## src/rtl/gpu_pkg.sv

```systemverilog
// Shared GPU definitions: data-cache geometry defaults, arbiter state and requester ids.
package gpu_pkg;

   localparam int unsigned DATA_CACHE_WIDTH = 16;
   localparam int unsigned WORDS_PER_LINE   = 6;

   typedef enum logic [0:0] {
      ARB_RR    = 1'b0,
      ARB_LOCK0 = 1'b1
   } arb_state_t;

   localparam logic REQ_MEM  = 1'b0;
   localparam logic REQ_DISP = 1'b1;

endpackage

```

## src/rtl/data_cache_arbiter_if.sv

```systemverilog
// Bundle of requester handshakes and the data-cache BRAM port seen by the arbiter.
interface data_cache_arbiter_if #(
   parameter int unsigned DATA_CACHE_WIDTH = gpu_pkg::DATA_CACHE_WIDTH,
   parameter int unsigned WORDS_PER_LINE   = gpu_pkg::WORDS_PER_LINE,
   parameter int unsigned DATA_CACHE_DEPTH = 4096
);
   localparam int unsigned LINE_WIDTH = DATA_CACHE_WIDTH * WORDS_PER_LINE;
   localparam int unsigned ADDR_WIDTH = $clog2(DATA_CACHE_DEPTH);

   logic                  req0_valid_in;
   logic                  req0_we_in;
   logic                  req0_lock_in;
   logic [ADDR_WIDTH-1:0] req0_addr_in;
   logic [LINE_WIDTH-1:0] req0_data_in;
   logic                  req0_ready_out;
   logic                  rsp0_valid_out;
   logic [LINE_WIDTH-1:0] rsp0_data_out;

   logic                  req1_valid_in;
   logic [ADDR_WIDTH-1:0] req1_addr_in;
   logic                  req1_ready_out;
   logic                  rsp1_valid_out;
   logic [LINE_WIDTH-1:0] rsp1_data_out;

   logic                  bram_en_out;
   logic                  bram_we_out;
   logic [ADDR_WIDTH-1:0] bram_addr_out;
   logic [LINE_WIDTH-1:0] bram_din_out;
   logic [LINE_WIDTH-1:0] bram_dout_in;

   modport slave (
      input  req0_valid_in, req0_we_in, req0_lock_in, req0_addr_in, req0_data_in,
      output req0_ready_out, rsp0_valid_out, rsp0_data_out,
      input  req1_valid_in, req1_addr_in,
      output req1_ready_out, rsp1_valid_out, rsp1_data_out,
      output bram_en_out, bram_we_out, bram_addr_out, bram_din_out,
      input  bram_dout_in
   );

   modport master (
      output req0_valid_in, req0_we_in, req0_lock_in, req0_addr_in, req0_data_in,
      input  req0_ready_out, rsp0_valid_out, rsp0_data_out,
      output req1_valid_in, req1_addr_in,
      input  req1_ready_out, rsp1_valid_out, rsp1_data_out,
      input  bram_en_out, bram_we_out, bram_addr_out, bram_din_out,
      output bram_dout_in
   );

endinterface

```

## src/rtl/rsp_tag_pipe.sv

```systemverilog
// Fixed-depth {valid, id} shift register that mirrors the BRAM read latency.
module rsp_tag_pipe #(
   parameter int unsigned DEPTH = 2
) (
   input  logic clk_in,
   input  logic rst_in,
   input  logic push_valid,
   input  logic push_id,
   output logic pop_valid,
   output logic pop_id
);

   logic [DEPTH-1:0] valid_q;
   logic [DEPTH-1:0] id_q;

   always_ff @(posedge clk_in) begin
      if (rst_in) begin
         valid_q <= '0;
         id_q    <= '0;
      end else begin
         valid_q[0] <= push_valid;
         id_q[0]    <= push_id;
         for (int i = 1; i < int'(DEPTH); i++) begin
            valid_q[i] <= valid_q[i-1];
            id_q[i]    <= id_q[i-1];
         end
      end
   end

   assign pop_valid = valid_q[DEPTH-1];
   assign pop_id    = id_q[DEPTH-1];

endmodule

```

## src/rtl/data_cache_arbiter.sv

```systemverilog
// Round-robin arbiter for the single data-cache BRAM port, with a requester-0 burst lock
// and a latency-matched tag pipe that routes read data back to the issuing requester.
module data_cache_arbiter #(
   parameter int unsigned DATA_CACHE_WIDTH = gpu_pkg::DATA_CACHE_WIDTH,
   parameter int unsigned WORDS_PER_LINE   = gpu_pkg::WORDS_PER_LINE,
   parameter int unsigned DATA_CACHE_DEPTH = 4096,
   parameter int unsigned READ_LATENCY     = 2
) (
   input logic                 clk_in,
   input logic                 rst_in,
   data_cache_arbiter_if.slave bus
);
   import gpu_pkg::*;

   localparam int unsigned LINE_WIDTH = DATA_CACHE_WIDTH * WORDS_PER_LINE;
   localparam int unsigned ADDR_WIDTH = $clog2(DATA_CACHE_DEPTH);

   arb_state_t            state_q, state_d;
   logic                  last_grant_q, last_grant_d;
   logic                  grant0, grant1;
   logic                  pipe_valid, pipe_id;
   logic                  rsp0_hit, rsp1_hit;
   logic [LINE_WIDTH-1:0] hold0_q, hold1_q;
   logic [ADDR_WIDTH-1:0] grant_addr;

   // last_grant_q is always REQ_MEM while locked, so the lock-release cycle arbitrates as plain RR.
   always_comb begin
      grant0 = 1'b0;
      grant1 = 1'b0;
      if (rst_in) begin
         grant0 = 1'b0;
      end else if (state_q == ARB_LOCK0 && bus.req0_lock_in) begin
         grant0 = bus.req0_valid_in;
      end else if (bus.req0_valid_in && bus.req1_valid_in) begin
         grant0 = (last_grant_q == REQ_DISP);
         grant1 = !grant0;
      end else begin
         grant0 = bus.req0_valid_in;
         grant1 = bus.req1_valid_in;
      end
   end

   always_comb begin
      state_d      = state_q;
      last_grant_d = last_grant_q;
      if (grant0) begin
         last_grant_d = REQ_MEM;
      end else if (grant1) begin
         last_grant_d = REQ_DISP;
      end
      if (grant0 && bus.req0_lock_in) begin
         state_d = ARB_LOCK0;
      end else if (!bus.req0_lock_in) begin
         state_d = ARB_RR;
      end
   end

   always_ff @(posedge clk_in) begin
      if (rst_in) begin
         state_q      <= ARB_RR;
         last_grant_q <= REQ_DISP;
      end else begin
         state_q      <= state_d;
         last_grant_q <= last_grant_d;
      end
   end

   assign grant_addr = grant1 ? bus.req1_addr_in : bus.req0_addr_in;

   always_comb begin
      bus.req0_ready_out = grant0;
      bus.req1_ready_out = grant1;
      bus.bram_en_out    = grant0 | grant1;
      bus.bram_we_out    = grant0 & bus.req0_we_in;
      bus.bram_addr_out  = (grant0 | grant1) ? grant_addr : '0;
      bus.bram_din_out   = grant0 ? bus.req0_data_in : '0;
   end

   rsp_tag_pipe #(
      .DEPTH(READ_LATENCY)
   ) u_rsp_tag_pipe (
      .clk_in    (clk_in),
      .rst_in    (rst_in),
      .push_valid((grant0 && !bus.req0_we_in) || grant1),
      .push_id   (grant1),
      .pop_valid (pipe_valid),
      .pop_id    (pipe_id)
   );

   assign rsp0_hit = pipe_valid && (pipe_id == REQ_MEM);
   assign rsp1_hit = pipe_valid && (pipe_id == REQ_DISP);

   always_ff @(posedge clk_in) begin
      if (rst_in) begin
         hold0_q <= '0;
         hold1_q <= '0;
      end else begin
         if (rsp0_hit) hold0_q <= bus.bram_dout_in;
         if (rsp1_hit) hold1_q <= bus.bram_dout_in;
      end
   end

   always_comb begin
      bus.rsp0_valid_out = rsp0_hit;
      bus.rsp1_valid_out = rsp1_hit;
      bus.rsp0_data_out  = rsp0_hit ? bus.bram_dout_in : hold0_q;
      bus.rsp1_data_out  = rsp1_hit ? bus.bram_dout_in : hold1_q;
   end

endmodule

```

## src/flat_wrapper.sv

```systemverilog
// flat-port wrapper written by rule: the top's interface ports become plain ports
module data_cache_arbiter_flat import gpu_pkg::*;
#(
   parameter int unsigned DATA_CACHE_WIDTH = gpu_pkg::DATA_CACHE_WIDTH,
   parameter int unsigned WORDS_PER_LINE   = gpu_pkg::WORDS_PER_LINE,
   parameter int unsigned DATA_CACHE_DEPTH = 4096,
   parameter int unsigned READ_LATENCY     = 2
)
  (clk_in, rst_in, bus_req0_valid_in, bus_req0_we_in, bus_req0_lock_in, bus_req0_addr_in, bus_req0_data_in, bus_req0_ready_out, bus_rsp0_valid_out, bus_rsp0_data_out, bus_req1_valid_in, bus_req1_addr_in, bus_req1_ready_out, bus_rsp1_valid_out, bus_rsp1_data_out, bus_bram_en_out, bus_bram_we_out, bus_bram_addr_out, bus_bram_din_out, bus_bram_dout_in);
  data_cache_arbiter_if #(.DATA_CACHE_WIDTH(DATA_CACHE_WIDTH), .WORDS_PER_LINE(WORDS_PER_LINE), .DATA_CACHE_DEPTH(DATA_CACHE_DEPTH)) bus_i ();
  input logic clk_in;
  input logic rst_in;
  input wire logic [$bits(bus_i.req0_valid_in)-1:0] bus_req0_valid_in;
  input wire logic [$bits(bus_i.req0_we_in)-1:0] bus_req0_we_in;
  input wire logic [$bits(bus_i.req0_lock_in)-1:0] bus_req0_lock_in;
  input wire logic [$bits(bus_i.req0_addr_in)-1:0] bus_req0_addr_in;
  input wire logic [$bits(bus_i.req0_data_in)-1:0] bus_req0_data_in;
  output wire logic [$bits(bus_i.req0_ready_out)-1:0] bus_req0_ready_out;
  output wire logic [$bits(bus_i.rsp0_valid_out)-1:0] bus_rsp0_valid_out;
  output wire logic [$bits(bus_i.rsp0_data_out)-1:0] bus_rsp0_data_out;
  input wire logic [$bits(bus_i.req1_valid_in)-1:0] bus_req1_valid_in;
  input wire logic [$bits(bus_i.req1_addr_in)-1:0] bus_req1_addr_in;
  output wire logic [$bits(bus_i.req1_ready_out)-1:0] bus_req1_ready_out;
  output wire logic [$bits(bus_i.rsp1_valid_out)-1:0] bus_rsp1_valid_out;
  output wire logic [$bits(bus_i.rsp1_data_out)-1:0] bus_rsp1_data_out;
  output wire logic [$bits(bus_i.bram_en_out)-1:0] bus_bram_en_out;
  output wire logic [$bits(bus_i.bram_we_out)-1:0] bus_bram_we_out;
  output wire logic [$bits(bus_i.bram_addr_out)-1:0] bus_bram_addr_out;
  output wire logic [$bits(bus_i.bram_din_out)-1:0] bus_bram_din_out;
  input wire logic [$bits(bus_i.bram_dout_in)-1:0] bus_bram_dout_in;
  assign bus_i.req0_valid_in = bus_req0_valid_in;
  assign bus_i.req0_we_in = bus_req0_we_in;
  assign bus_i.req0_lock_in = bus_req0_lock_in;
  assign bus_i.req0_addr_in = bus_req0_addr_in;
  assign bus_i.req0_data_in = bus_req0_data_in;
  assign bus_req0_ready_out = bus_i.req0_ready_out;
  assign bus_rsp0_valid_out = bus_i.rsp0_valid_out;
  assign bus_rsp0_data_out = bus_i.rsp0_data_out;
  assign bus_i.req1_valid_in = bus_req1_valid_in;
  assign bus_i.req1_addr_in = bus_req1_addr_in;
  assign bus_req1_ready_out = bus_i.req1_ready_out;
  assign bus_rsp1_valid_out = bus_i.rsp1_valid_out;
  assign bus_rsp1_data_out = bus_i.rsp1_data_out;
  assign bus_bram_en_out = bus_i.bram_en_out;
  assign bus_bram_we_out = bus_i.bram_we_out;
  assign bus_bram_addr_out = bus_i.bram_addr_out;
  assign bus_bram_din_out = bus_i.bram_din_out;
  assign bus_i.bram_dout_in = bus_bram_dout_in;
  data_cache_arbiter #(.DATA_CACHE_WIDTH(DATA_CACHE_WIDTH), .WORDS_PER_LINE(WORDS_PER_LINE), .DATA_CACHE_DEPTH(DATA_CACHE_DEPTH), .READ_LATENCY(READ_LATENCY)) u_core (.clk_in(clk_in), .rst_in(rst_in), .bus(bus_i));
endmodule
```

## config.mk

```make
export PLATFORM = asap7
export DESIGN_NAME = data_cache_arbiter_flat
export DESIGN_NICKNAME = d
export VERILOG_FILES = /design/src/rtl/gpu_pkg.sv /design/src/rtl/data_cache_arbiter_if.sv /design/src/rtl/rsp_tag_pipe.sv /design/src/rtl/data_cache_arbiter.sv /design/src/flat_wrapper.sv
export SDC_FILE = /design/constraint.sdc
export NUM_CORES = 1
export LEC_CHECK = 0
export BUFFER_PORTS_ARGS = -buffer_cell BUFx2_ASAP7_75t_R
export CORE_MARGIN = 1
export CORE_UTILIZATION = 44
export CORNER = TC
export CTS_CLUSTER_DIAMETER = 8
export DETAILED_ROUTE_END_ITERATION = 16
export PLACE_DENSITY = 0.77
export SYNTH_ARGS = -nofsm -noshare
export SYNTH_HDL_FRONTEND = slang
export SYNTH_SLANG_ARGS = --single-unit
```

## constraint.sdc

```tcl
# times in ps, capacitances in fF
create_clock -name clk_in -period 230 [get_ports clk_in]
set_input_delay 34.5 -clock clk_in [delete_from_list [all_inputs] [get_ports clk_in]]
set_output_delay 34.5 -clock clk_in [all_outputs]
set_load 2 [all_outputs]
```

### Yosys cells after proc, flatten, opt, wreduce, memory -nomap -nowiden

Cells that the tools add are included.

* register bits: 198
* input port bits: 222
* output and inout bits: 306
* logic and storage cells: 35

* equal/unequal tests: 1
* multiplexer cells: 15
* bitwise operators: 3
* reductions and logical operators: 10

Operators with widths (count)
* two-way mux 96 bit: 3
* two-way mux 12 bit: 2
* two-way mux 1 bit: 10
* logical AND 1 bit: 6
* logical NOT 1 bit: 2
* != test 2 x 1 -> 1 bit, second input constant: 1
* nonzero test 2 bit: 1
* AND 1 bit: 1
* logical OR 1 bit: 1
* inverter 1 bit: 1
* OR 1 bit: 1

### Longest topological paths before layout

Gate-level depths: netlist of the first run.

* depth after elaboration: 6
* mapped depth: 7
* depth with buffers taken out: 4

### By module

From an unflattened synthesis of the first run, not the netlist that was laid out.

* cell total of the unflattened synthesis: 1091
* area, all modules: 139.983 µm²

Modules (own cells, without submodules)
* data_cache_arbiter: instances 1, cells an instance 1080, area an instance 138.204 µm², seq. area each 56.570 µm²
* rsp_tag_pipe: instances 1, cells an instance 11, area an instance 1.779 µm², seq. area each 1.166 µm²

### Worst setup path after synthesis of the first run

OpenSTA, ideal clock, no wires.

* path type: reg2out
* start point: register u_core.u_rsp_tag_pipe.valid_q[1]
* end point: output port bus_rsp0_data_out[66]
* data arrival time: 218.2 ps
* data required time: 195.5 ps
* path slack: -22.7 ps
* cell stages (with the launch flop): 8
* cell sequence: DFFHQNx1 > INVx2 > AND2x2 > BUFx3 > BUFx6f > BUFx6f > NOR2x1 > OR2x2

* word-level cells in the longest chain between the ends: 2

Ends and longest elaborated chain
* start: declaration: RTL line rsp_tag_pipe.sv:13 `logic [DEPTH-1:0] valid_q;`
* start signal: indexed assignment: RTL line rsp_tag_pipe.sv:24 `valid_q[i] <= valid_q[i-1];`
* logical AND 1 bit: RTL line data_cache_arbiter.sv:90 `assign rsp0_hit = pipe_valid && (pipe_id == REQ_MEM);`
* two-way mux 96 bit: RTL line data_cache_arbiter.sv:106 `bus.rsp0_data_out = rsp0_hit ? bus.bram_dout_in : hold0_q;`
* end: declaration: RTL line flat_wrapper.sv:20 `output wire logic [$bits(bus_i.rsp0_data_out)-1:0] bus_rsp0_data_out;`

Every way passes these cells.

### Worst setup path in the final report of the first run

* start point: register u_core.u_rsp_tag_pipe.id_q[1]
* end point: output port bus_rsp1_data_out[90]

* word-level cells in the longest chain between the ends: 2

Ends and longest elaborated chain
* start: declaration: RTL line rsp_tag_pipe.sv:14 `logic [DEPTH-1:0] id_q;`
* start signal: indexed assignment: RTL line rsp_tag_pipe.sv:25 `id_q[i] <= id_q[i-1];`
* logical AND 1 bit: RTL line data_cache_arbiter.sv:91 `assign rsp1_hit = pipe_valid && (pipe_id == REQ_DISP);`
* two-way mux 96 bit: RTL line data_cache_arbiter.sv:107 `bus.rsp1_data_out = rsp1_hit ? bus.bram_dout_in : hold1_q;`
* end: declaration: RTL line flat_wrapper.sv:25 `output wire logic [$bits(bus_i.rsp1_data_out)-1:0] bus_rsp1_data_out;`

Every way passes these cells.

==> metrics.txt, run 1 <==
dpl cell area=approximately 200 um^2; DIE AREA=~410 um^2; core area=322.4 um^2; worst r2r path cells=7; max cap viols=0; via count=13.12k; Slew headroom=56.82%; post-synth net total=1308; wl on M2=1508 um; Final Setup Violations=387; storage element area=57.77 um^2; clk root buf=BUFx4; Remaining DRCs=0; fmax=about 2.8 GHz; Initial Util=between 40% and 50%; worst-path cell chain=NOR2x2 -> BUFx6f -> BUFx12f -> NOR2x1 -> AO21x2 -> BUFx2; Worst Hold Endpoint=u_core.hold0_q[50]$_SDFF_PP0_; register area share after synthesis=39.87%; M4 wire length=602 um; # diodes=0; crit path DAT=318 ps; Area Overhead vs Synth=58.41%; Layout Utilization=71.17%; FF+latch count, synth=198; fraction of layout cells with a size suffix above 1=75.52%; fin crit share=153.4%; htree depth=4; CTS buffer count=17; final hold viol count=0; setup ws final=-122.9 ps; Hold Path Cell Cnt=4; M3 wire len=2236 um; Fin Clk Skew=6.056 ps; Syn. warnings=1; minimum clock period=around 350 ps; DR vias/cell=6.662; LEAKAGE=0.3039 uW; Setup crit end kind=output port; TritonCTS clock tree=done; Post-DRT Antenna Nets=0; crit start category=flop; WL per Instance=2.350 um; hold wc startpoint=bus_bram_dout_in[50]; Post-DP HPWL=3262 um; clk buf depth=2; Avg Cell Area, Syn=0.1334 um^2; outcome=finished with violations; latest clock arrival within the worst-skew pair=87 ps; num rows=66; flop2flop setup slack=-18 ps; GR Util All Layers=13.10%; Layout fillers=1327; Worst Path Max Fanout=17; Crit path largest cell delay=80 ps; vias in the first global route=12.52k; post-layout power=2501 uW; initial DRC count=between 200 and 300; Pre-antenna DRT Iters=4; largest net degree at the start of global routing=57; clk sink count=between 150 and 200; Critical Path RT=196 ps; launching point of the worst reg2reg path=u_core.u_rsp_tag_pipe.id_q[1]$_SDFF_PP0_; Final Instance Area=229.4 um^2; Die Span Y=20.14 um; CP Class=reg -> out; grt total ovfl=0; WL final=around 4600 um; IO Pins=528; Die X-Extent=20.14 um; Peak supply drop=between 5000 and 6000 uV; first-pass GRT wire length=roughly 6700 um; Multi-input gate area=84.62 um^2; max-slew violations=0; RSZ-0062 raised after global routing=yes; worst min-delay path class=in -> reg; failing checks=negative setup slack; GP Congestion=~0.72; Worst R2R End=u_core.hold1_q[65]$_SDFF_PP0_; nets=2047; Mapped Area=about 140 um^2; PortBufs=about 530; worst slew pin tran=138.2 ps; Yosys cell types=21; Pwr per Cell Area=10900 nW/um^2; clock-pin slew on the worst setup and hold paths=20 ps; slowest CP cell=DFFHQNx3; Post-Syn Instances=1086
## worst max-delay path by stage
stage / cells past startpoint / slack [ps] / startpoint / to
2_1_floorplan: 7 / -9 / u_core.u_rsp_tag_pipe.valid_q[1]$_SDFF_PP0_ / bus_rsp0_data_out[86]
5_1_grt: 6 / -134 / u_core.u_rsp_tag_pipe.id_q[1]$_SDFF_PP0_ / bus_rsp0_data_out[90]
4_1_cts: 6 / -120 / u_core.u_rsp_tag_pipe.id_q[1]$_SDFF_PP0_ / bus_rsp1_data_out[47]
3_3_place_gp: 7 / -28 / bus_req0_lock_in / bus_bram_addr_out[5]
3_5_place_dp: 7 / -31 / bus_req0_lock_in / bus_bram_addr_out[10]
6_report: 6 / -123 / u_core.u_rsp_tag_pipe.id_q[1]$_SDFF_PP0_ / bus_rsp1_data_out[90]
## flip-flops by register name, indices dropped and copies added, names as in the netlist
signal,count
u_core.hold0_q,96
u_core.hold1_q,96
u_core.last_grant_q,1
u_core.state_q,1
u_core.u_rsp_tag_pipe.id_q,2
u_core.u_rsp_tag_pipe.valid_q,2
## power breakdown
part	internal (uW)	switching, uW	total [uW]
Clock	441	415	857
Sequential	1050	15.2	1070
Combinational	333	243	576
Total	1830	674	2500
## worst max-delay path, delay by kind of cell (launching register included)
family / cells / cell delay, ps
AOI/OAI and AO/OA: 1 / 28
buffers and inverters: 3 / 77
DFF: 1 / 80
and+or+nand+nor: 2 / 36
## routing by layer
layer | vias up | part of all wire, % | GRT usage (%)
M4 | 291 | 13 | 6.728
M7 | - | 0 | 0
M6 | 0 | 0 | 0
M3 | 1040 | 48 | 26.81
M5 | 0 | 6.1 | 4.863
M1 | 4979 | - | -
M2 | 6814 | 33 | 25.71
## metrics by stage
step / std cells / hold slack, ps / TNS (ps) / worst slack, ps
final: 1970 / 5.210 / -35017 / -122.9
after detailed placement: 1798 / 52.67 / -5775 / -31.37
after global routing: 1970 / -0.01248 / -39737 / -133.9
after floorplan: 1086 / 30.00 / -727.5 / -9.189
after CTS: 1956 / 0.5747 / -34694 / -119.6
after global placement: 1798 / 52.93 / -5126 / -28.33
## cell families after synthesis
| kind of cell | after synthesis | synth area share, % |
|---|---|---|
| and+or+nand+nor | 585 | 38.60 |
| AOI/OAI and AO/OA | 210 | 15.01 |
| DFF | 198 | 39.87 |
| buffers and inverters | 93 | 6.524 |
## area by class of cell
class	instances	share of cell area, %
Multi-Input combinational cell	796	36.89
Timing Repair Buffer	806	33.46
Sequential cell	198	25.18
Clock buffer	22	1.976
Tap cell	132	1.678
Clock inverter	10	0.6800
Inverter	6	0.1398
## cell usage after synthesis
library cell	n	area share, %
BUFx6f	5	0.50
AO21x1	11	0.66
BUFx2	47	2.4
DFFHQNx1	198	40
AO22x1	12	1.1
AOI211x1	1	0.12
BUFx12f	11	2.0
BUFx3	23	1.4
OA21x2	97	6.8
AND2x4	80	8.1
OR2x2	97	5.9
BUFx4f	1	0.081
NOR2x2	1	0.10
NOR2x1	196	12
INVx2	1	0.040
AND2x2	114	6.9
NAND2x1	1	0.060
INVx1	5	0.15
AO21x2	86	6.1
AND3x1	96	5.8
OA211x2	3	0.24
## cells in the final DEF (no fill, tap or decap)
cell type	netlist	final
INVx5	0	2
AND2x2	114	59
AO22x1	12	5
BUFx4	0	2
AND3x1	96	96
OR2x2	97	97
BUFx4f	1	5
AO21x1	11	11
DFFHQNx3	0	1
BUFx16f	0	1
AO22x2	0	7
INVx1	5	4
BUFx6f	5	105
CKINVDCx5p33	0	1
INVx8	0	1
DFFHQNx1	198	197
INVx6	0	4
BUFx24	0	2
AOI211x1	1	1
INVx3	0	1
NAND2x1	1	1
NOR2x2	1	62
NOR2x1	196	135
BUFx10	0	20
OA21x2	97	97
INVx4	0	1
BUFx3	23	151
OA211x2	3	4
BUFx2	47	504
BUFx12f	11	38
AND2x4	80	135
AO21x2	86	86
INVx2	1	1
CKINVDCx10	0	1
## timing repair
item / in CTS / in global routing
gates cloned: 14 / 3
pin swaps: 32 / 29
hold buffers: 102 / 9
hold endpoints to repair: 120 / 9
setup endpoints to repair: 380 / 387
setup buffers: 10 / 2
gates resized for setup: 285 / 143
No activity file was read; power rests on OpenSTA's default activity.
==> inputs of run 2 (changes only) <==
CELL_PAD_IN_SITES_DETAIL_PLACEMENT = 0   (was default)
CELL_PAD_IN_SITES_GLOBAL_PLACEMENT = 1   (was default)
CORE_UTILIZATION = 33   (was 44)
==> metrics.txt, run 2 (synthesized netlist as in run 1, its figures left out) <==
power share of the clock group=34.7% (+0.4 points); Inst Count DP=1817 (+1.1%); worst min-delay path class=in -> reg; crit start category=flop; M3 wire len=2081 um (-6.9%); clk buf depth=2 (unchanged); Hold WS=9.122 ps (+3.912 ps); htree depth=4 (unchanged); GR Util All Layers=9.957% (-3.1 points); crit path DAT=326 ps (+8 ps); Remaining DRCs=0 (unchanged); num rows=77 (+17%); fraction of layout cells with a size suffix above 1=74.50% (-1.0 points); slowest CP cell=DFFHQNx3; final hold viol count=0 (unchanged); Largest regs=u_core.hold0_q x96, u_core.hold1_q x96; sequential share of power=43.5% (+0.8 points); number of standard cells in the final layout excluding fillers=2072 (+5.2%); fmax=2.774 GHz (-2.1%); Post-DP HPWL=3297 um (+1.1%); first-pass GRT wire length=6645 um (-1.3%); CP Class=reg -> out; latest clock arrival within the worst-skew pair=92 ps (+5 ps); clock-pin slew on the worst setup and hold paths=19 ps (about the same); IO Pins=528 (unchanged); Initial Util=33.33% (-12 points); largest net degree at the start of global routing=51 (-11%); Layout Utilization=51.87% (-19 points); Pwr per Cell Area=10870 nW/um^2 (-0.27%); Die Span Y=22.95 um (+14%); via count=12.99k (-1.1%); Crit path largest cell delay=81 ps (about the same); grt total ovfl=0 (unchanged); Final Setup Violations=375 (-3.1%); nets=2127 (+3.9%); WL final=4457 um (-3.7%); max-slew violations=0 (unchanged); Worst Path Max Fanout=46 (+29); P_int=1801 uW (-1.4%); vias in the first global route=12.52k (-0.040%); Post-DRT Antenna Nets=0 (unchanged); WL per Instance=2.151 um (-8.5%); CTS buffer count=17 (unchanged); Fin Clk Skew=6.909 ps (+0.8526 ps); DIE AREA=526.6 um^2 (+30%); minimum clock period=360.6 ps (+7.671 ps); Setup crit end kind=output port; PortBufs=527 (unchanged); RSZ-0062 raised after global routing=yes; Slew headroom=71.19% (+14 points); setup ws final=-130.6 ps (-7.671 ps); clk root buf=BUFx4; Critical Path RT=196 ps (about the same); core area=434.5 um^2 (+35%); pre-CTS setup slack=-39.56 ps (-8.191 ps); GP Congestion=0.6184 (-14%); Die X-Extent=22.95 um (+14%); Final Instance Area=225.4 um^2 (-1.8%); commonest non-fill, non-tap cells in the layout=BUFx2 (694), DFFHQNx1 (197), NOR2x1 (168); LEAKAGE=0.2804 uW (-7.8%); worst slew pin tran=92.21 ps (-45.98 ps); initial DRC count=196 (-24%); Pre-antenna DRT Iters=4 (unchanged); delay-heaviest family, CP=flip-flops; Area Overhead vs Synth=55.61%; Buf/Inv on CP=3 (unchanged); wl on M2=1614 um (+7.0%); outcome=finished with violations; Net Sw Frac=26.47% (-0.47 points); M4 wire length=548 um (-9.0%); Logic pwr share=21.8% (-1.2 points); Layout fillers=2111 (+59%); worst-path cell chain=BUFx3 -> BUFx12f -> AND3x1 -> OR2x2 -> BUFx2; max cap viols=0 (unchanged); # diodes=0 (unchanged); commonest non-fill, non-tap cell in the layout=BUFx2; clk sink count=198 (unchanged); TritonCTS clock tree=done; failing checks=negative setup slack; DR vias/cell=6.267 (-5.9%); Psw=648.4 uW (-3.8%); fin crit share=156.8% (+3.3 points); Peak supply drop=6626 uV (+32%); dpl cell area=195.3 um^2 (+0.11%)
## run 2: per-layer routing
layer / part of all wire, % / vias to the layer above / track usage [%]
M6: 0.22 / 0 / 0.2222
M1: - / 5136 / -
M7: 0 / - / 0
M5: 4.5 / 10 / 2.951
M2: 36 / 6726 / 20.03
M4: 12 / 261 / 6.326
M3: 47 / 853 / 19.49
## run 2: cell type report
cell class              count  area [um^2]  share of cell area [%]
repair buffers            887        74.66                   33.13
flip-flops and latches    198        57.77                   25.63
clock inverters             8        1.677                  0.7440
multi-input cells         795        81.75                   36.27
well taps                 154        4.491                   1.993
clock buffers              24        4.695                   2.083
inverters                   6       0.3208                  0.1423
## run 2: timing repair
action / CTS / global route
setup endpoints to repair: 421 / 416
gates cloned: 3 / 5
hold buffers: 193 / 16
setup buffers: 2 / 4
resized for setup: 44 / 108
hold endpoints to repair: 178 / 18
pin swaps: 4 / 16
## run 2: power groups by stage
stage	clock network, uW	registers, uW	logic, uW
4_1_cts	861	1060	506
2_1_floorplan	0	1100	255
3_3_place_gp	0	1100	438
3_5_place_dp	0	1100	437
5_1_grt	895	1060	557
6_report	849	1070	535
## run 2: tightest hold or removal path: stages
cell and delay (ps):
BUFx2 15, BUFx2 21, BUFx3 17, BUFx2 17, NOR2x1 10
## run 2: metrics by stage
step / setup TNS [ps] / total power (uW)
finish: -36610 / 2450
CTS: -37171 / 2432
detailed placement: -7660 / 1540
global placement: -7558 / 1540
global route: -42770 / 2517
floorplan: -727.5 / 1357
## run 2: final timing paths
kind | from | endpoint | slack (ps) | cells past startpoint
setup / recovery | u_core.u_rsp_tag_pipe.id_q[1]$_SDFF_PP0_ | bus_rsp0_data_out[83] | -131 | 5
hold / removal | rst_in | u_core.u_rsp_tag_pipe.id_q[1]$_SDFF_PP0_ | 9 | 5
setup reg to reg | u_core.u_rsp_tag_pipe.id_q[1]$_SDFF_PP0_ | u_core.hold1_q[36]$_SDFF_PP0_ | -19 | 7
hold reg to reg | u_core.u_rsp_tag_pipe.valid_q[0]$_SDFF_PP0_ | u_core.u_rsp_tag_pipe.valid_q[1]$_SDFF_PP0_ | 47 | 1
==> inputs of run 3 (changes only) <==
CORE_UTILIZATION = 37   (was 33)
PLACE_DENSITY = 0.81   (was 0.77)
clock period = 360 ps   (was 230 ps; I/O delays follow)
==> metrics.txt, run 3 (synthesized netlist as in run 1, its figures left out) <==
first-pass GRT wire length=6570 um (-1.1%); TritonCTS clock tree=done; DIE AREA=474.5 um^2 (-9.9%); clock-pin slew on the worst setup and hold paths=21 ps (+2 ps); GP Congestion=0.6426 (+3.9%); delay-heaviest family, CP=buffers and inverters; RSZ-0062 raised after global routing=yes; grt total ovfl=0 (unchanged); worst-path cell chain=BUFx3 -> INVx4 -> BUFx24 -> AND3x4 -> OR2x2 -> BUFx2; Post-DP HPWL=3151 um (-4.4%); worst r2r path cells=5 (-2); GRT busiest layer=M2; slowest CP cell=AND3x4; WL final=4541 um (+1.9%); grt M4 use=5.743% (-0.58 points); M3 usage=22.08% (+2.6 points); outcome=finished with violations; PortBufs=527 (unchanged); pre-CTS setup slack=28.93 ps (+68.49 ps); end of the critical path=bus_rsp0_data_out[86]; minimum clock period=just over 400 ps; num rows=72 (-6.5%); failing checks=max-slew violations, negative setup slack; commonest non-fill, non-tap cells in the layout=BUFx2 (459), DFFHQNx1 (197), NOR2x1 (169); htree depth=4 (unchanged); GR Util All Layers=11.13% (+1.2 points); fin crit share=115.2%; Pwr per Cell Area=7641 nW/um^2 (-30%); max-slew violations=44 (+44); Peak supply drop=3830 uV (-42%); initial DRC count=178 (-9.2%); nets=1822 (-14%); Critical path origin=u_core.u_rsp_tag_pipe.valid_q[1]$_SDFF_PP0_; Hold WS=6.215 ps (-2.907 ps); latest clock arrival within the worst-skew pair=88 ps (-4 ps); clk buf depth=2 (unchanged); storage element area=57.75 um^2 (about the same); Crit path depth=6 (+1); flop2flop setup slack=101 ps (+120 ps); crit start category=flop; via count=11.82k (-9.0%); Crit path largest cell delay=60 ps (-22 ps); Die X-Extent=21.78 um (-5.1%); DR vias/cell=6.731 (+7.4%); Multi-input gate area=80.47 um^2 (-1.6%); # diodes=0 (unchanged); setup ws final=-54.84 ps (+75.71 ps); Worst R2R End=u_core.hold0_q[86]$_SDFF_PP0_; clk sink count=198 (unchanged); max cap viols=0 (unchanged); Worst Path Max Fanout=96 (+110%); Layout Utilization=52.43% (+0.56 points); IO Pins=528 (unchanged); Remaining DRCs=0 (unchanged); core area=383.2 um^2 (-12%); vias in the first global route=11.22k (-10%); worst min-delay path class=in -> reg; fraction of layout cells with a size suffix above 1=69.60% (-4.9 points); launching point of the worst reg2reg path=u_core.u_rsp_tag_pipe.valid_q[1]$_SDFF_PP0_; Initial Util=37.80% (+4.5 points); crit path DAT=361 ps (+35 ps); Slew headroom=-9.876% (-81 points); Area Overhead vs Synth=38.72%; WL per Instance=2.586 um (+20%); commonest non-fill, non-tap cell in the layout=BUFx2; CP Class=reg -> out; largest net degree at the start of global routing=196 (+280%); Layout fillers=1919 (-9.1%); GR Util M2=22.43% (+2.4 points); Inst Count DP=1685 (-7.3%); worst slew pin tran=351.6 ps (+259.4 ps); LEAKAGE=0.2500 uW (-11%); Post-DRT Antenna Nets=0 (unchanged); clk root buf=BUFx4; Critical Path RT=306 ps (+110 ps); number of standard cells in the final layout excluding fillers=1756 (-15%); fmax=2.411 GHz; Die Span Y=21.78 um (-5.1%); CTS buffer count=17 (unchanged); Buf/Inv on CP=4 (+1); Largest regs=u_core.hold0_q x96, u_core.hold1_q x96; Setup crit end kind=output port; final hold viol count=0 (unchanged); Fin Clk Skew=7.947 ps (+1.039 ps); Pre-antenna DRT Iters=4 (unchanged); Final Setup Violations=261 (-30%)
-- run 3: where the power goes --
group	total, uW	switching, uW	internal (uW)
clock	563	259	304
combinational	291	134	157
sequential	680	8.01	672
total	1530	401	1130
-- run 3: worst min-delay path: stages --
cell and delay, ps:
BUFx2 16, AO21x1 21, AND2x2 19
-- run 3: metal layers --
layer	wire length, um	up-vias
M7	0	-
M6	0	0
M5	267	2
M4	517	268
M3	2143	862
M2	1613	6161
M1	-	4526
-- run 3: timing repair --
action	CTS	global route
cloned	22	4
hold buffers	4	2
setup buffers	8	1
endpoints found under the setup margin	298	303
resized for setup	155	92
hold endpoints to repair	4	2
pin swaps	6	20
-- run 3: worst min-delay path by stage --
stage / startpoint / endpoint / slack [ps] / cells after the start
after floorplan: u_core.u_rsp_tag_pipe.id_q[0]$_SDFF_PP0_ / u_core.u_rsp_tag_pipe.id_q[1]$_SDFF_PP0_ / 48 / 1
after global placement: u_core.u_rsp_tag_pipe.id_q[0]$_SDFF_PP0_ / u_core.u_rsp_tag_pipe.id_q[1]$_SDFF_PP0_ / 45 / 1
after detailed placement: u_core.u_rsp_tag_pipe.id_q[0]$_SDFF_PP0_ / u_core.u_rsp_tag_pipe.id_q[1]$_SDFF_PP0_ / 46 / 1
after CTS: rst_in / u_core.u_rsp_tag_pipe.valid_q[1]$_SDFF_PP0_ / 1 / 3
after global routing: bus_bram_dout_in[82] / u_core.hold0_q[82]$_SDFF_PP0_ / 0.8 / 3
final: bus_bram_dout_in[95] / u_core.hold1_q[95]$_SDFF_PP0_ / 6 / 3
-- run 3: area by class of cell --
| class | count | share of cell area (%) |
|---|---|---|
| multi-input combinational | 796 | 40.05 |
| sequential | 198 | 28.75 |
| timing repair buffer | 581 | 25.82 |
| clock buffer | 23 | 2.482 |
| tap | 144 | 2.090 |
| clock inverter | 8 | 0.6314 |
| inverter | 6 | 0.1742 |
-- run 3: per-stage QoR --
stage	setup TNS [ps]	total power (uW)	cell area, um^2
after floorplan	0	859.2	144.8
after global placement	0	960.8	180.6
after detailed placement	0	960.5	180.6
after CTS	-1338	1531	197.1
after global routing	-6075	1569	200.9
final	-2089	1535	200.9
